--- src/rtl/seven_segment_to_priority_decoder_pkg.sv ---
// Shared constants and types for the 7-segment to priority-index decoder.
// Holds the legal code table, the none pattern, the reset token for `last`, and the FSM state enum.
package seg_dec_pkg;

  // Entry i is the gfedcba code displayed for priority index i.
  localparam logic [7:0][6:0] SEG_CODES = {
    7'b0000111, 7'b1111101, 7'b1101101, 7'b1100110,
    7'b1001111, 7'b1011011, 7'b0000110, 7'b0111111
  };

  localparam logic [7:0] NONE_PAT   = 8'b1000_0000;  // {none, gfedcba}
  // Bit 8 set: never equal to a real 8-bit sample, so the first stable pattern is always new.
  localparam logic [8:0] LAST_TOKEN = 9'h100;

  typedef enum logic {
    TRACK,
    EMIT
  } state_e;

  typedef struct packed {
    logic       legal;
    logic       is_none;
    logic [2:0] index;
  } dec_t;

  function automatic dec_t seg_decode(input logic [7:0] pat);
    dec_t r;
    r = '0;
    if (pat == NONE_PAT) begin
      r.legal   = 1'b1;
      r.is_none = 1'b1;
    end else if (!pat[7]) begin
      for (int unsigned i = 0; i < 8; i++) begin
        if (pat[6:0] == SEG_CODES[i]) begin
          r.legal = 1'b1;
          r.index = 3'(i);
        end
      end
    end
    return r;
  endfunction

endpackage

--- src/rtl/seven_segment_to_priority_decoder_if.sv ---
// Valid/ready output port carrying the decoded priority word.
// The decoder drives it through the master modport; the consumer uses the slave modport.
interface seven_segment_to_priority_decoder_if;
  logic       out_valid;
  logic       out_ready;
  logic [2:0] index;
  logic [7:0] data;
  logic       is_none;

  modport master (output out_valid, output index, output data, output is_none, input out_ready);
  modport slave  (input out_valid, input index, input data, input is_none, output out_ready);
endinterface

--- src/rtl/seven_segment_to_priority_decoder_filter.sv ---
// seg_stable_filter: optional 2-flop synchronizer (SEGDEC_SYNC_EN), sample register S,
// saturating stability counter and last-accepted pattern; strobes `accept` with the pattern.
module seg_stable_filter
  import seg_dec_pkg::*;
#(
  parameter int unsigned STABLE_CYCLES = 4
) (
  input  logic       clk,
  input  logic       rst,
  input  logic [6:0] segments,
  input  logic       none,
  output logic       accept,
  output logic [7:0] pattern
);

  localparam logic [7:0] STABLE = 8'(STABLE_CYCLES);

  logic [7:0] sample;

`ifdef SEGDEC_SYNC_EN
  logic [7:0] sync1_q, sync1_d, sync2_q, sync2_d;

  always_comb begin
    sync1_d = {none, segments};
    sync2_d = sync1_q;
  end

  always_ff @(posedge clk or posedge rst) begin
    if (rst) begin
      sync1_q <= '0;
      sync2_q <= '0;
    end else begin
      sync1_q <= sync1_d;
      sync2_q <= sync2_d;
    end
  end

  assign sample = sync2_q;
`else
  assign sample = {none, segments};
`endif

  logic [7:0] s_q, s_d;
  logic [7:0] cnt_q, cnt_d;
  logic [8:0] last_q, last_d;

  // Acceptance is judged on the next-state values so the top can register the
  // word on the same edge the counter reaches STABLE_CYCLES.
  always_comb begin
    s_d   = sample;
    cnt_d = cnt_q;
    if (sample != s_q) begin
      cnt_d = 8'd1;
    end else if (cnt_q < STABLE) begin
      cnt_d = cnt_q + 8'd1;
    end
    accept  = (cnt_d == STABLE) && ({1'b0, s_d} != last_q);
    pattern = s_d;
    last_d  = accept ? {1'b0, s_d} : last_q;
  end

  always_ff @(posedge clk or posedge rst) begin
    if (rst) begin
      s_q    <= '0;
      cnt_q  <= '0;
      last_q <= LAST_TOKEN;
    end else begin
      s_q    <= s_d;
      cnt_q  <= cnt_d;
      last_q <= last_d;
    end
  end

endmodule

--- src/rtl/seven_segment_to_priority_decoder.sv ---
// Decodes a stable 7-segment pattern into a priority index / one-hot word on a valid/ready port.
// Define SEGDEC_SYNC_EN to add a 2-flop input synchronizer (+2 cycles latency).
module seven_segment_to_priority_decoder
  import seg_dec_pkg::*;
#(
  parameter int unsigned STABLE_CYCLES = 4
) (
  input  logic                                   clk,
  input  logic                                   rst,
  input  logic [6:0]                             segments,
  input  logic                                   none,
  seven_segment_to_priority_decoder_if.master    dec,
  output logic                                   err,
  output logic                                   overrun
);

  logic       accept;
  logic [7:0] pattern;

  seg_stable_filter #(
    .STABLE_CYCLES(STABLE_CYCLES)
  ) u_filter (
    .clk      (clk),
    .rst      (rst),
    .segments (segments),
    .none     (none),
    .accept   (accept),
    .pattern  (pattern)
  );

  state_e     state_q, state_d;
  logic [2:0] index_q, index_d;
  logic [7:0] data_q, data_d;
  logic       is_none_q, is_none_d;
  logic       err_q, err_d;
  logic       overrun_q, overrun_d;
  dec_t       dec_w;
  logic       hs;
  logic       load;

  // A legal word loads when the port is free or being drained this same cycle.
  always_comb begin
    dec_w     = seg_decode(pattern);
    hs        = (state_q == EMIT) && dec.out_ready;
    load      = accept && dec_w.legal && ((state_q == TRACK) || hs);
    state_d   = state_q;
    index_d   = index_q;
    data_d    = data_q;
    is_none_d = is_none_q;
    err_d     = accept && !dec_w.legal;
    overrun_d = overrun_q;
    if (load) begin
      state_d   = EMIT;
      index_d   = dec_w.index;
      is_none_d = dec_w.is_none;
      data_d    = dec_w.is_none ? 8'h00 : (8'h01 << dec_w.index);
    end else if (hs) begin
      state_d = TRACK;
    end
    if (accept && dec_w.legal && (state_q == EMIT) && !hs) begin
      overrun_d = 1'b1;
    end
  end

  always_ff @(posedge clk or posedge rst) begin
    if (rst) begin
      state_q   <= TRACK;
      index_q   <= '0;
      data_q    <= '0;
      is_none_q <= 1'b0;
      err_q     <= 1'b0;
      overrun_q <= 1'b0;
    end else begin
      state_q   <= state_d;
      index_q   <= index_d;
      data_q    <= data_d;
      is_none_q <= is_none_d;
      err_q     <= err_d;
      overrun_q <= overrun_d;
    end
  end

  assign dec.out_valid = (state_q == EMIT);
  assign dec.index     = index_q;
  assign dec.data      = data_q;
  assign dec.is_none   = is_none_q;
  assign err           = err_q;
  assign overrun       = overrun_q;

endmodule

--- src/flat_wrapper.sv ---
// flat-port wrapper written by rule: the top's interface ports become plain ports
module seven_segment_to_priority_decoder_flat import seg_dec_pkg::*;
#(
  parameter int unsigned STABLE_CYCLES = 4
)
  (clk, rst, segments, none, err, overrun, dec_out_valid, dec_index, dec_data, dec_is_none, dec_out_ready);
  seven_segment_to_priority_decoder_if dec_i ();
  input  logic clk;
  input  logic rst;
  input  logic [6:0] segments;
  input  logic none;
  output logic err;
  output logic overrun;
  output wire logic [$bits(dec_i.out_valid)-1:0] dec_out_valid;
  output wire logic [$bits(dec_i.index)-1:0] dec_index;
  output wire logic [$bits(dec_i.data)-1:0] dec_data;
  output wire logic [$bits(dec_i.is_none)-1:0] dec_is_none;
  input wire logic [$bits(dec_i.out_ready)-1:0] dec_out_ready;
  assign dec_out_valid = dec_i.out_valid;
  assign dec_index = dec_i.index;
  assign dec_data = dec_i.data;
  assign dec_is_none = dec_i.is_none;
  assign dec_i.out_ready = dec_out_ready;
  seven_segment_to_priority_decoder #(.STABLE_CYCLES(STABLE_CYCLES)) u_core (.clk(clk), .rst(rst), .segments(segments), .none(none), .dec(dec_i), .err(err), .overrun(overrun));
endmodule
--- config.mk ---
export PLATFORM = ihp-sg13g2
export DESIGN_NAME = seven_segment_to_priority_decoder_flat
export DESIGN_NICKNAME = d
export VERILOG_FILES = /design/src/rtl/seven_segment_to_priority_decoder_pkg.sv /design/src/rtl/seven_segment_to_priority_decoder_if.sv /design/src/rtl/seven_segment_to_priority_decoder_filter.sv /design/src/rtl/seven_segment_to_priority_decoder.sv /design/src/flat_wrapper.sv
export SDC_FILE = /design/constraint.sdc
export NUM_CORES = 1
export LEC_CHECK = 0
export BUFFER_PORTS_ARGS = -buffer_cell sg13g2_buf_2
export CORE_MARGIN = 35
export CORE_UTILIZATION = 45
export CTS_BUF_LIST = sg13g2_buf_2 sg13g2_buf_4 sg13g2_buf_8
export DETAILED_ROUTE_END_ITERATION = 12
export HOLD_SLACK_MARGIN = 0.12
export PLACE_DENSITY = 0.76
export SKIP_CTS_REPAIR_TIMING = 1
export SLEW_MARGIN = 20
export SYNTH_ARGS = -nofsm -noshare
export SYNTH_HDL_FRONTEND = slang
export SYNTH_SLANG_ARGS = --single-unit
--- constraint.sdc ---
create_clock -name clk -period 3.65 [get_ports clk]
set_input_delay 0.5475 -clock clk [delete_from_list [all_inputs] [get_ports clk]]
set_output_delay 0.5475 -clock clk [all_outputs]
set_load 0.02 [all_outputs]
==> results.ini, run 1 <==
[outcome]
status=complete, no violations

[routing]
metal3_length_um=2670
ant_nets=0
routed-wl-metal4_um=43
wirelength_um=5730
drtIter0Drc=46
viasPerCell=6.01
route.vias.total=1292
wl_metal2_um=3010
drc_errors=0
wl_per_cell_um=26.6
first_pass_iters=3

[critical_path]
crit_type=in2reg
worstReg2RegStart=u_core.u_filter.cnt_q[5]$_DFF_PP0_
cp.required_ns=3.75
cpMaxStageDelayCell=a221oi_1
r2r-end=u_core.dec.data[0]$_DFFE_PP0P_
cp_max_fo=8
cp_data_arrival_time_ns=2.28
crit_chain=buf_2 > buf_1 > mux2_1 > nand4_1 > a21o_1 > a221oi_1 > buf_1 > mux2_1
crit_path_max_incr_delay_ns=0.35
r2r_slack_ns=1.92
crit_path_start_kind=input port
rr_worst_depth=7
crit_path_end_kind=register

[sta]
rsz0062_at_grt=no
setup_tns_ns=0
fmax_mhz=459
period_share=0.597
setup_violations=0
fanout_violations=0
relSlewSlack=0.842
slew_violations=0
fin_skew_ns=0.00448
fin_crit_ns=2.18
worstMarginPinSlew_ns=0.395
hold_violations=0

[final_layout]
final_nets=228
most-common-layout-cells=dfrbpq_1 (40), buf_2 (25), mux2_1 (18)
diodes=0
multi_input_comb_area_sq_um=1420
area_delta_synth_final_pct=8.14
drive_above_1_share=0.186
fillCellCount=426
ff_latch_area_sq_um=1960
final_common_cell=dfrbpq_1

[synthesis]
yosysSeqAreaShare=0.546
netlist_area_sq_um=3590
ys_seq_elements=40
synth_cells=176
synthDistinctLibCells=31
syn_avg_cell_area_sq_um=20.4
syn-num-nets=187
synth_warnings=1

[floorplanning]
die_area_sq_um=25400
start_util=0.484
rows=22
die_w_um=159
die_h_um=159
nWellTaps=0
ioPinCount=26
core_sq_um=7420

[min_path]
hold_class=reg2reg
hold_depth=1
holdPathEnd=u_core.u_filter.cnt_q[6]$_DFF_PP0_
worstHoldStart=u_core.u_filter.cnt_q[6]$_DFF_PP0_

[global_route]
grt_start_max_net_pins=9
grt_overflow_total=0
first_global_vias=1440
grt_usage=0.0315
antenna_found_initial=0
grt_pass1_wl_um=9080

[power_and_ir_drop]
p_leak_nw=239
p_per_area_nw_per_um2=208
finalPower_uw=807
ir_worst_vdd_v=0.00119

[clock_network]
clk_pin_slew_ns=0.04
cts_tree=built
clock_path_buffers=2
numCtsBuffers=9
clk_latency_ns=0.22
cts_max_level=3
clockRootBuffer=buf_4
cts_num_sinks=40

[placed_design]
gp_congestion=0.503
portBuffers=25
dp.final_hpwl_um=4580

[job]
cap_viol_max_count=0

## where the power goes
| group | switching (mW) | total [mW] | internal [mW] |
|---|---|---|---|
| Combinational | 0.0214 | 0.0358 | 0.0143 |
| Clock | 0.0885 | 0.179 | 0.0902 |
| Sequential | 0.00112 | 0.593 | 0.591 |
| Total | 0.111 | 0.807 | 0.696 |
## synth_stat cells, drive strengths merged
cell | number | area share
a21o | 5 | 0.018
a21oi | 4 | 0.010
a221oi | 1 | 0.0040
a22oi | 3 | 0.0091
and2 | 10 | 0.026
and3 | 1 | 0.0035
and4 | 1 | 0.0040
buf | 10 | 0.049
dfrbpq | 40 | 0.55
inv | 7 | 0.011
mux2 | 21 | 0.11
nand2 | 5 | 0.010
nand2b | 2 | 0.0051
nand3 | 5 | 0.013
nand3b | 1 | 0.0035
nand4 | 6 | 0.018
nor2 | 15 | 0.030
nor2b | 8 | 0.020
nor3 | 2 | 0.0051
nor4 | 2 | 0.0061
o21ai | 3 | 0.0076
or2 | 2 | 0.0051
or3 | 1 | 0.0035
or4 | 3 | 0.013
xnor2 | 9 | 0.036
xor2 | 9 | 0.036
## sequential cells by signal (all words and copies together) (netlist names)
signal / count
u_core.err: 1
u_core.dec.index: 3
u_core.u_filter.cnt_q: 8
u_core.dec.is_none: 1
u_core.u_filter.last_q: 9
u_core.overrun: 1
u_core.dec.data: 8
u_core.dec.out_valid: 1
u_core.u_filter.s_q: 8
## stage by stage
step	util	instance area [sq um]	worst slack [ns]	cells	hold slack, ns
after global routing	0.523	3880	1.32	215	0.277
after global placement	0.505	3750	1.29	206	0.261
after floorplan	-	3590	1.72	176	0.252
after detailed placement	0.505	3750	1.23	206	0.262
final	0.523	3880	1.47	215	0.273
after CTS	0.523	3880	1.46	215	0.276
## cells by family (layout without fill, tap and decap cells)
logic type,count (synthesis),after routing,share of synthesized area
simple gates,64,64,0.166
compound gates,16,16,0.0485
flops,40,40,0.546
buf+inv,17,56,0.0591
xor+xnor,18,18,0.0728
mux,21,21,0.108
## layout make-up
cell class / instances / share of cell area
Timing Repair Buffer: 40 / 0.0864
Multi-Input combinational cell: 119 / 0.365
Inverter: 7 / 0.00981
Clock buffer: 9 / 0.0336
Sequential cell: 40 / 0.505
## routing by layer
metal,part of all wire,global-route usage,vias to the layer above
Metal1,-,-,709
Metal2,0.53,0.0726,573
Metal3,0.47,0.0551,10
Metal4,0.0075,0,0
Metal5,0,0,-
## critical path, delay by kind of cell
| family | cells | cell delay [ns] |
|---|---|---|
| AO/OA/AOI/OAI | 2 | 0.56 |
| buffers and inverters | 3 | 0.53 |
| multiplexers | 2 | 0.38 |
| AND/OR/NAND/NOR | 1 | 0.27 |
## worst max path at each step
stage | from | endpoint | cells after the start
after floorplan | segments[2] | u_core.dec.data[0]$_DFFE_PP0P_ | 8
after global placement | segments[6] | u_core.dec.data[1]$_DFFE_PP0P_ | 9
after detailed placement | segments[1] | u_core.dec.data[0]$_DFFE_PP0P_ | 8
after CTS | segments[1] | u_core.dec.data[0]$_DFFE_PP0P_ | 8
after global routing | segments[6] | u_core.dec.data[0]$_DFFE_PP0P_ | 9
final | segments[1] | u_core.dec.data[0]$_DFFE_PP0P_ | 8
(Power assumes the default switching activity.)
==> run 2, diff against run 1 <==
--- a/config.mk
+++ b/config.mk
@@ -11,7 +11,7 @@
 export CTS_BUF_LIST = sg13g2_buf_2 sg13g2_buf_4 sg13g2_buf_8
 export DETAILED_ROUTE_END_ITERATION = 12
 export HOLD_SLACK_MARGIN = 0.12
-export PLACE_DENSITY = 0.76
+export PLACE_DENSITY = 0.79
 export SKIP_CTS_REPAIR_TIMING = 1
 export SLEW_MARGIN = 20
 export SYNTH_ARGS = -nofsm -noshare
==> constraint.sdc (replaced) <==
create_clock -name clk -period 1.8 [get_ports clk]
set_input_delay 0.27 -clock clk [delete_from_list [all_inputs] [get_ports clk]]
set_output_delay 0.27 -clock clk [all_outputs]
set_load 0.02 [all_outputs]
==> run 2 against run 1 <==
  * Hold slack got worse by 0.11 ns
  * Critical path depth increased by 1
  * Flip-flop and latch count unchanged
  * Critical path type unchanged
==> results.ini, run 2 (synthesis gave the netlist of run 1 again) <==
[final_layout]
final_nets=232  ; +1.8%
largest_register=u_core.u_filter.last_q
fin_util=0.527  ; +0.00440
diodes=0  ; unchanged
area_delta_synth_final_pct=9.05
ff_latch_area_sq_um=1960  ; unchanged
drive_above_1_share=0.192  ; +0.00573
final_common_cell=dfrbpq_1
most-common-layout-cells=dfrbpq_1 (40), buf_2 (27), mux2_1 (18)
multi_input_comb_area_sq_um=1420  ; unchanged
fillCellCount=410  ; -3.8%
largest_register_ffs=9  ; unchanged

[clock_network]
cts_num_sinks=40  ; unchanged
clockRootBuffer=buf_4
cts_max_level=3  ; unchanged
clk_pin_slew_ns=0.04  ; about the same
clk_latency_ns=0.22  ; about the same
numCtsBuffers=9  ; unchanged
cts_tree=built
clock_path_buffers=2  ; unchanged

[sta]
fin_skew_ns=0.00548  ; +0.00100 ns
fanout_violations=0  ; unchanged
worstMarginPinSlew_ns=0.227  ; -0.168 ns
setup_ws_ns=0.343  ; -1.13 ns
rsz0062_at_grt=no
slew_violations=0  ; unchanged
period_share=0.809
relSlewSlack=0.909  ; +0.0670
hold_violations=0  ; unchanged
fmax_mhz=687
fin_crit_ns=1.46
setup_violations=0  ; unchanged
setup_tns_ns=0  ; unchanged

[routing]
ant_nets=0  ; unchanged
first_pass_iters=4  ; +1
drc_errors=0  ; unchanged
drtIter0Drc=79  ; +72%
viasPerCell=6.01  ; about the same
wl_per_cell_um=25.8  ; -3.3%
wirelength_um=5640  ; -1.5%
route.vias.total=1316  ; +1.9%

[floorplanning]
nWellTaps=0  ; unchanged
core_sq_um=7420  ; unchanged
die_w_um=159  ; unchanged
start_util=0.484  ; unchanged
die_area_sq_um=25400  ; unchanged
die_h_um=159  ; unchanged
ioPinCount=26  ; unchanged
rows=22  ; unchanged

[critical_path]
cp-startpoint=segments[4]
cp_data_arrival_time_ns=1.56  ; -0.72 ns
cp.required_ns=1.90  ; -1.85 ns
rr_worst_depth=7  ; unchanged
crit_path_end_kind=register
crit_type=in2reg
cp_max_fo=8  ; unchanged
endpoint=u_core.dec.data[7]$_DFFE_PP0P_
crit_path_start_kind=input port
r2r-end=u_core.dec.data[7]$_DFFE_PP0P_
r2r_slack_ns=0.38  ; -1.54 ns
worstReg2RegStart=u_core.u_filter.cnt_q[5]$_DFF_PP0_

[power_and_ir_drop]
finalPower_mw=1.64  ; +100%
clkPwrFrac=0.224  ; +0.002
ir_worst_vdd_v=0.00707  ; +490%
power.switching_uw=232  ; +110%
swShare=0.141  ; +0.00376
p_per_area_nw_per_um2=420  ; +100%
p_int_mw=1.41  ; +100%
p_seq_frac=0.730  ; -0.004
p_leak_nw=239  ; about the same
p_comb_frac=0.045  ; about the same

[global_route]
grt_start_max_net_pins=9  ; unchanged
grt_usage=0.0313  ; -0.000189
first_global_vias=1400  ; -2.8%
grt_pass1_wl_um=8640  ; -4.8%
grt_overflow_total=0  ; unchanged
antenna_found_initial=0  ; unchanged

[placed_design]
gp_congestion=0.495  ; -1.8%
dp.final_hpwl_um=4480  ; -2.1%
pre_cts_ws_ns=0.111  ; -1.12 ns
portBuffers=25  ; unchanged

[min_path]
hold_class=in2reg

[outcome]
status=complete, no violations

[job]
cap_viol_max_count=0  ; unchanged

run 2: cell types whose count changed in the layout (fill, tap and decap cells not counted), sizes merged:
cell / before / now
buf: 49 / 53
run 2: how the worst min path moves through the flow:
stage	from	endpoint	slack, ns	cells past startpoint
6_report	segments[2]	u_core.u_filter.s_q[2]$_DFF_PP0_	0.16	1
5_1_grt	segments[2]	u_core.u_filter.s_q[2]$_DFF_PP0_	0.13	1
4_1_cts	segments[2]	u_core.u_filter.s_q[2]$_DFF_PP0_	0.14	1
3_5_place_dp	u_core.u_filter.cnt_q[5]$_DFF_PP0_	u_core.u_filter.cnt_q[5]$_DFF_PP0_	0.27	1
3_3_place_gp	u_core.u_filter.cnt_q[6]$_DFF_PP0_	u_core.u_filter.cnt_q[6]$_DFF_PP0_	0.26	1
2_1_floorplan	u_core.u_filter.cnt_q[6]$_DFF_PP0_	u_core.u_filter.cnt_q[6]$_DFF_PP0_	0.25	1
run 2: layer usage:
layer | routed length (um) | part of all wire | vias up | global-route usage
Metal4 | 72 | 0.013 | 0 | 0
Metal5 | 0 | 0 | - | 0
Metal3 | 2970 | 0.53 | 9 | 0.0622
Metal1 | - | - | 720 | -
Metal2 | 2600 | 0.46 | 587 | 0.0626
run 2: area by class of cell:
class | instances | area share
sequential | 40 | 0.500
multi-input combinational | 119 | 0.362
inverter | 7 | 0.00973
clock buffer | 9 | 0.0334
timing repair buffer | 44 | 0.0941
run 2: metrics by stage:
| stage | area [sq um] | hold WS, ns | cells |
|---|---|---|---|
| finish | 3920 | 0.158 | 219 |
| CTS | 3920 | 0.142 | 219 |
| global placement | 3780 | 0.262 | 210 |
| detailed placement | 3780 | 0.266 | 210 |
| floorplan | 3590 | 0.252 | 176 |
| global route | 3920 | 0.128 | 219 |
run 2: power groups by stage:
stage               Clock [mW]  Sequential, mW  Combinational (mW)
finish                   0.369            1.20              0.0743
global route             0.408            1.20              0.0816
CTS                      0.382            1.20              0.0747
detailed placement           0            1.22              0.0744
global placement             0            1.21              0.0726
floorplan                    0            1.22              0.0575
run 2: critical path: stages:
cell and delay [ns]:
buf_2 0.07, buf_2 0.13, xnor2_1 0.12, nand4_1 0.13, nor2_1 0.15, nand3_1 0.16
a221oi_1 0.15, buf_2 0.18, mux2_2 0.20
==> run 3, diff against run 2 <==
--- a/config.mk
+++ b/config.mk
@@ -11,7 +11,7 @@
 export CTS_BUF_LIST = sg13g2_buf_2 sg13g2_buf_4 sg13g2_buf_8
 export DETAILED_ROUTE_END_ITERATION = 12
 export HOLD_SLACK_MARGIN = 0.12
-export PLACE_DENSITY = 0.79
+export PLACE_DENSITY = 0.76
 export SKIP_CTS_REPAIR_TIMING = 1
 export SLEW_MARGIN = 20
 export SYNTH_ARGS = -nofsm -noshare
==> constraint.sdc (replaced) <==
create_clock -name clk -period 1.4 [get_ports clk]
set_input_delay 0.21 -clock clk [delete_from_list [all_inputs] [get_ports clk]]
set_output_delay 0.21 -clock clk [all_outputs]
set_load 0.02 [all_outputs]
==> run 3 against run 2 <==
  * Final cell count is 16% higher
  * Combinational power is 59% higher
  * Clock skew is 0.0020 ns higher
  * Via count is 11% higher
  * Utilization is 4.9 points higher
  * Hold slack worse by 0.029 ns
  * Die area stayed put
  * Worst setup slack worse by 0.29 ns
  * Clock power is 31% higher
  * Cell area is 9.3% higher
  * Critical endpoint is now u_core.dec.data[6]$_DFFE_PP0P_
  * Highest routed layer unchanged
==> results.ini, run 3 (synthesis gave the netlist of run 1 again) <==
[outcome]
status=complete, no violations

[critical_path]
cp_data_arrival_time_ns=1.45  ; -0.11 ns
r2r_slack_ns=0.09  ; -0.29 ns
rr_worst_depth=8  ; +1
cp.required_ns=1.51  ; -0.39 ns
r2r-end=u_core.dec.data[6]$_DFFE_PP0P_
cp_max_fo=4  ; -4
crit_path_start_kind=input port
crit_path_end_kind=register
worstReg2RegStart=u_core.u_filter.cnt_q[5]$_DFF_PP0_
crit_type=in2reg

[placed_design]
portBuffers=25  ; unchanged
dp.final_hpwl_um=4990  ; +11%
gp_congestion=0.507  ; +2.5%

[min_path]
worstHoldStart=segments[1]
holdPathEnd=u_core.u_filter.s_q[1]$_DFF_PP0_
hold_depth=1  ; unchanged
hold_class=in2reg

[global_route]
use_metal4=0  ; unchanged
grt_util_metal3=0.0619  ; -0.000269
grt_usage=0.0338  ; +0.00253
grt_pass1_wl_um=9640  ; +12%
metal2_usage=0.0744  ; +0.0118
grt_overflow_total=0  ; unchanged
grt_busiest_layer=Metal2
antenna_found_initial=0  ; unchanged
grt_start_max_net_pins=9  ; unchanged
first_global_vias=1576  ; +13%

[routing]
drtIter0Drc=39  ; -51%
viasPerCell=5.74  ; -4.5%
wl_per_cell_um=24.6  ; -4.6%
metal3_length_um=3050  ; +2.8%
route.vias.total=1463  ; +11%
wirelength_um=6270  ; +11%
ant_nets=0  ; unchanged
drc_errors=0  ; unchanged
first_pass_iters=4  ; unchanged
routed-wl-metal4_um=15  ; -79%
wl_metal2_um=3200  ; +23%

[final_layout]
most-common-layout-cells=buf_1 (42), dfrbpq_1 (40), buf_2 (33)
final_common_cell=buf_1
drive_above_1_share=0.216  ; +0.0239
largest_register_ffs=9  ; unchanged
final_nets=268  ; +16%
fin_util=0.576  ; +0.0491
area_delta_synth_final_pct=19.2
largest_register=u_core.u_filter.last_q
diodes=0  ; unchanged

[clock_network]
numCtsBuffers=9  ; unchanged
cts_max_level=3  ; unchanged
clk_latency_ns=0.23  ; about the same
cts_num_sinks=40  ; unchanged
clk_pin_slew_ns=0.04  ; about the same
clockRootBuffer=buf_4
cts_tree=built
clock_path_buffers=2  ; unchanged

[floorplanning]
start_util=0.484  ; unchanged
die_h_um=159  ; unchanged
die_area_sq_um=25400  ; unchanged
rows=22  ; unchanged
ioPinCount=26  ; unchanged
core_sq_um=7420  ; unchanged
nWellTaps=0  ; unchanged
die_w_um=159  ; unchanged

[sta]
fin_crit_ns=1.34
fmax_mhz=744
period_share=0.959
slew_violations=0  ; unchanged
setup_tns_ns=0  ; unchanged
relSlewSlack=0.924  ; +0.0149
fanout_violations=0  ; unchanged
setup_violations=0  ; unchanged
hold_violations=0  ; unchanged
fin_skew_ns=0.00743  ; +0.00195 ns
worstMarginPinSlew_ns=0.190  ; -0.0374 ns

[power_and_ir_drop]
finalPower_mw=2.15  ; +30%
ir_worst_vdd_v=0.00214  ; -70%
p_per_area_nw_per_um2=501  ; +19%
p_leak_nw=223  ; -6.9%

[job]
cap_viol_max_count=0  ; unchanged

-- run 3: metrics by stage --
step           hold WS [ns]  area (sq um)  cells  setup slack (ns)
6_report              0.130          4280    255            0.0568
5_1_grt               0.121          4280    255          -0.00253
4_1_cts              0.0899          4230    252            0.0327
3_5_place_dp          0.266          4100    243            -0.171
3_3_place_gp          0.261          4100    243           -0.0969
2_1_floorplan         0.242          3610    176            -0.157
-- run 3: layout make-up --
class                           count  area (sq um)
Clock buffer                        9           131
Fill cell                         391          3140
Inverter                            7          38.1
Multi-Input combinational cell    119          1440
Sequential cell                    40          1960
Timing Repair Buffer               80           715
-- run 3: critical path, stage by stage --
cell      delay, ns
buf_2          0.07
or4_1          0.23
or3_1          0.16
a21o_1         0.12
nor2b_1        0.10
a221oi_1       0.16
buf_2          0.14
buf_1          0.10
mux2_1         0.17
-- run 3: how the worst max path moves through the flow --
| stage | from | end | slack, ns | cells past startpoint |
|---|---|---|---|---|
| detailed placement | segments[5] | u_core.dec.data[6]$_DFFE_PP0P_ | -0.17 | 10 |
| finish | segments[5] | u_core.dec.data[6]$_DFFE_PP0P_ | 0.06 | 9 |
| floorplan | segments[2] | u_core.dec.data[0]$_DFFE_PP0P_ | -0.16 | 8 |
| global placement | segments[5] | u_core.dec.data[6]$_DFFE_PP0P_ | -0.1 | 10 |
| CTS | u_core.u_filter.cnt_q[5]$_DFF_PP0_ | u_core.dec.data[6]$_DFFE_PP0P_ | 0.03 | 8 |
| global route | segments[1] | u_core.dec.data[6]$_DFFE_PP0P_ | -0.003 | 10 |
-- run 3: where the power goes --
| group | total [mW] | internal, mW | switching [mW] |
|---|---|---|---|
| Combinational | 0.118 | 0.0550 | 0.0626 |
| Sequential | 1.54 | 1.54 | 0.00301 |
| Clock | 0.483 | 0.235 | 0.247 |
| Total | 2.15 | 1.83 | 0.313 |
-- run 3: layer usage --
metal,part of all wire,vias to the layer above
Metal5,0,-
Metal1,-,794
Metal2,0.51,661
Metal4,0.0024,0
Metal3,0.49,8
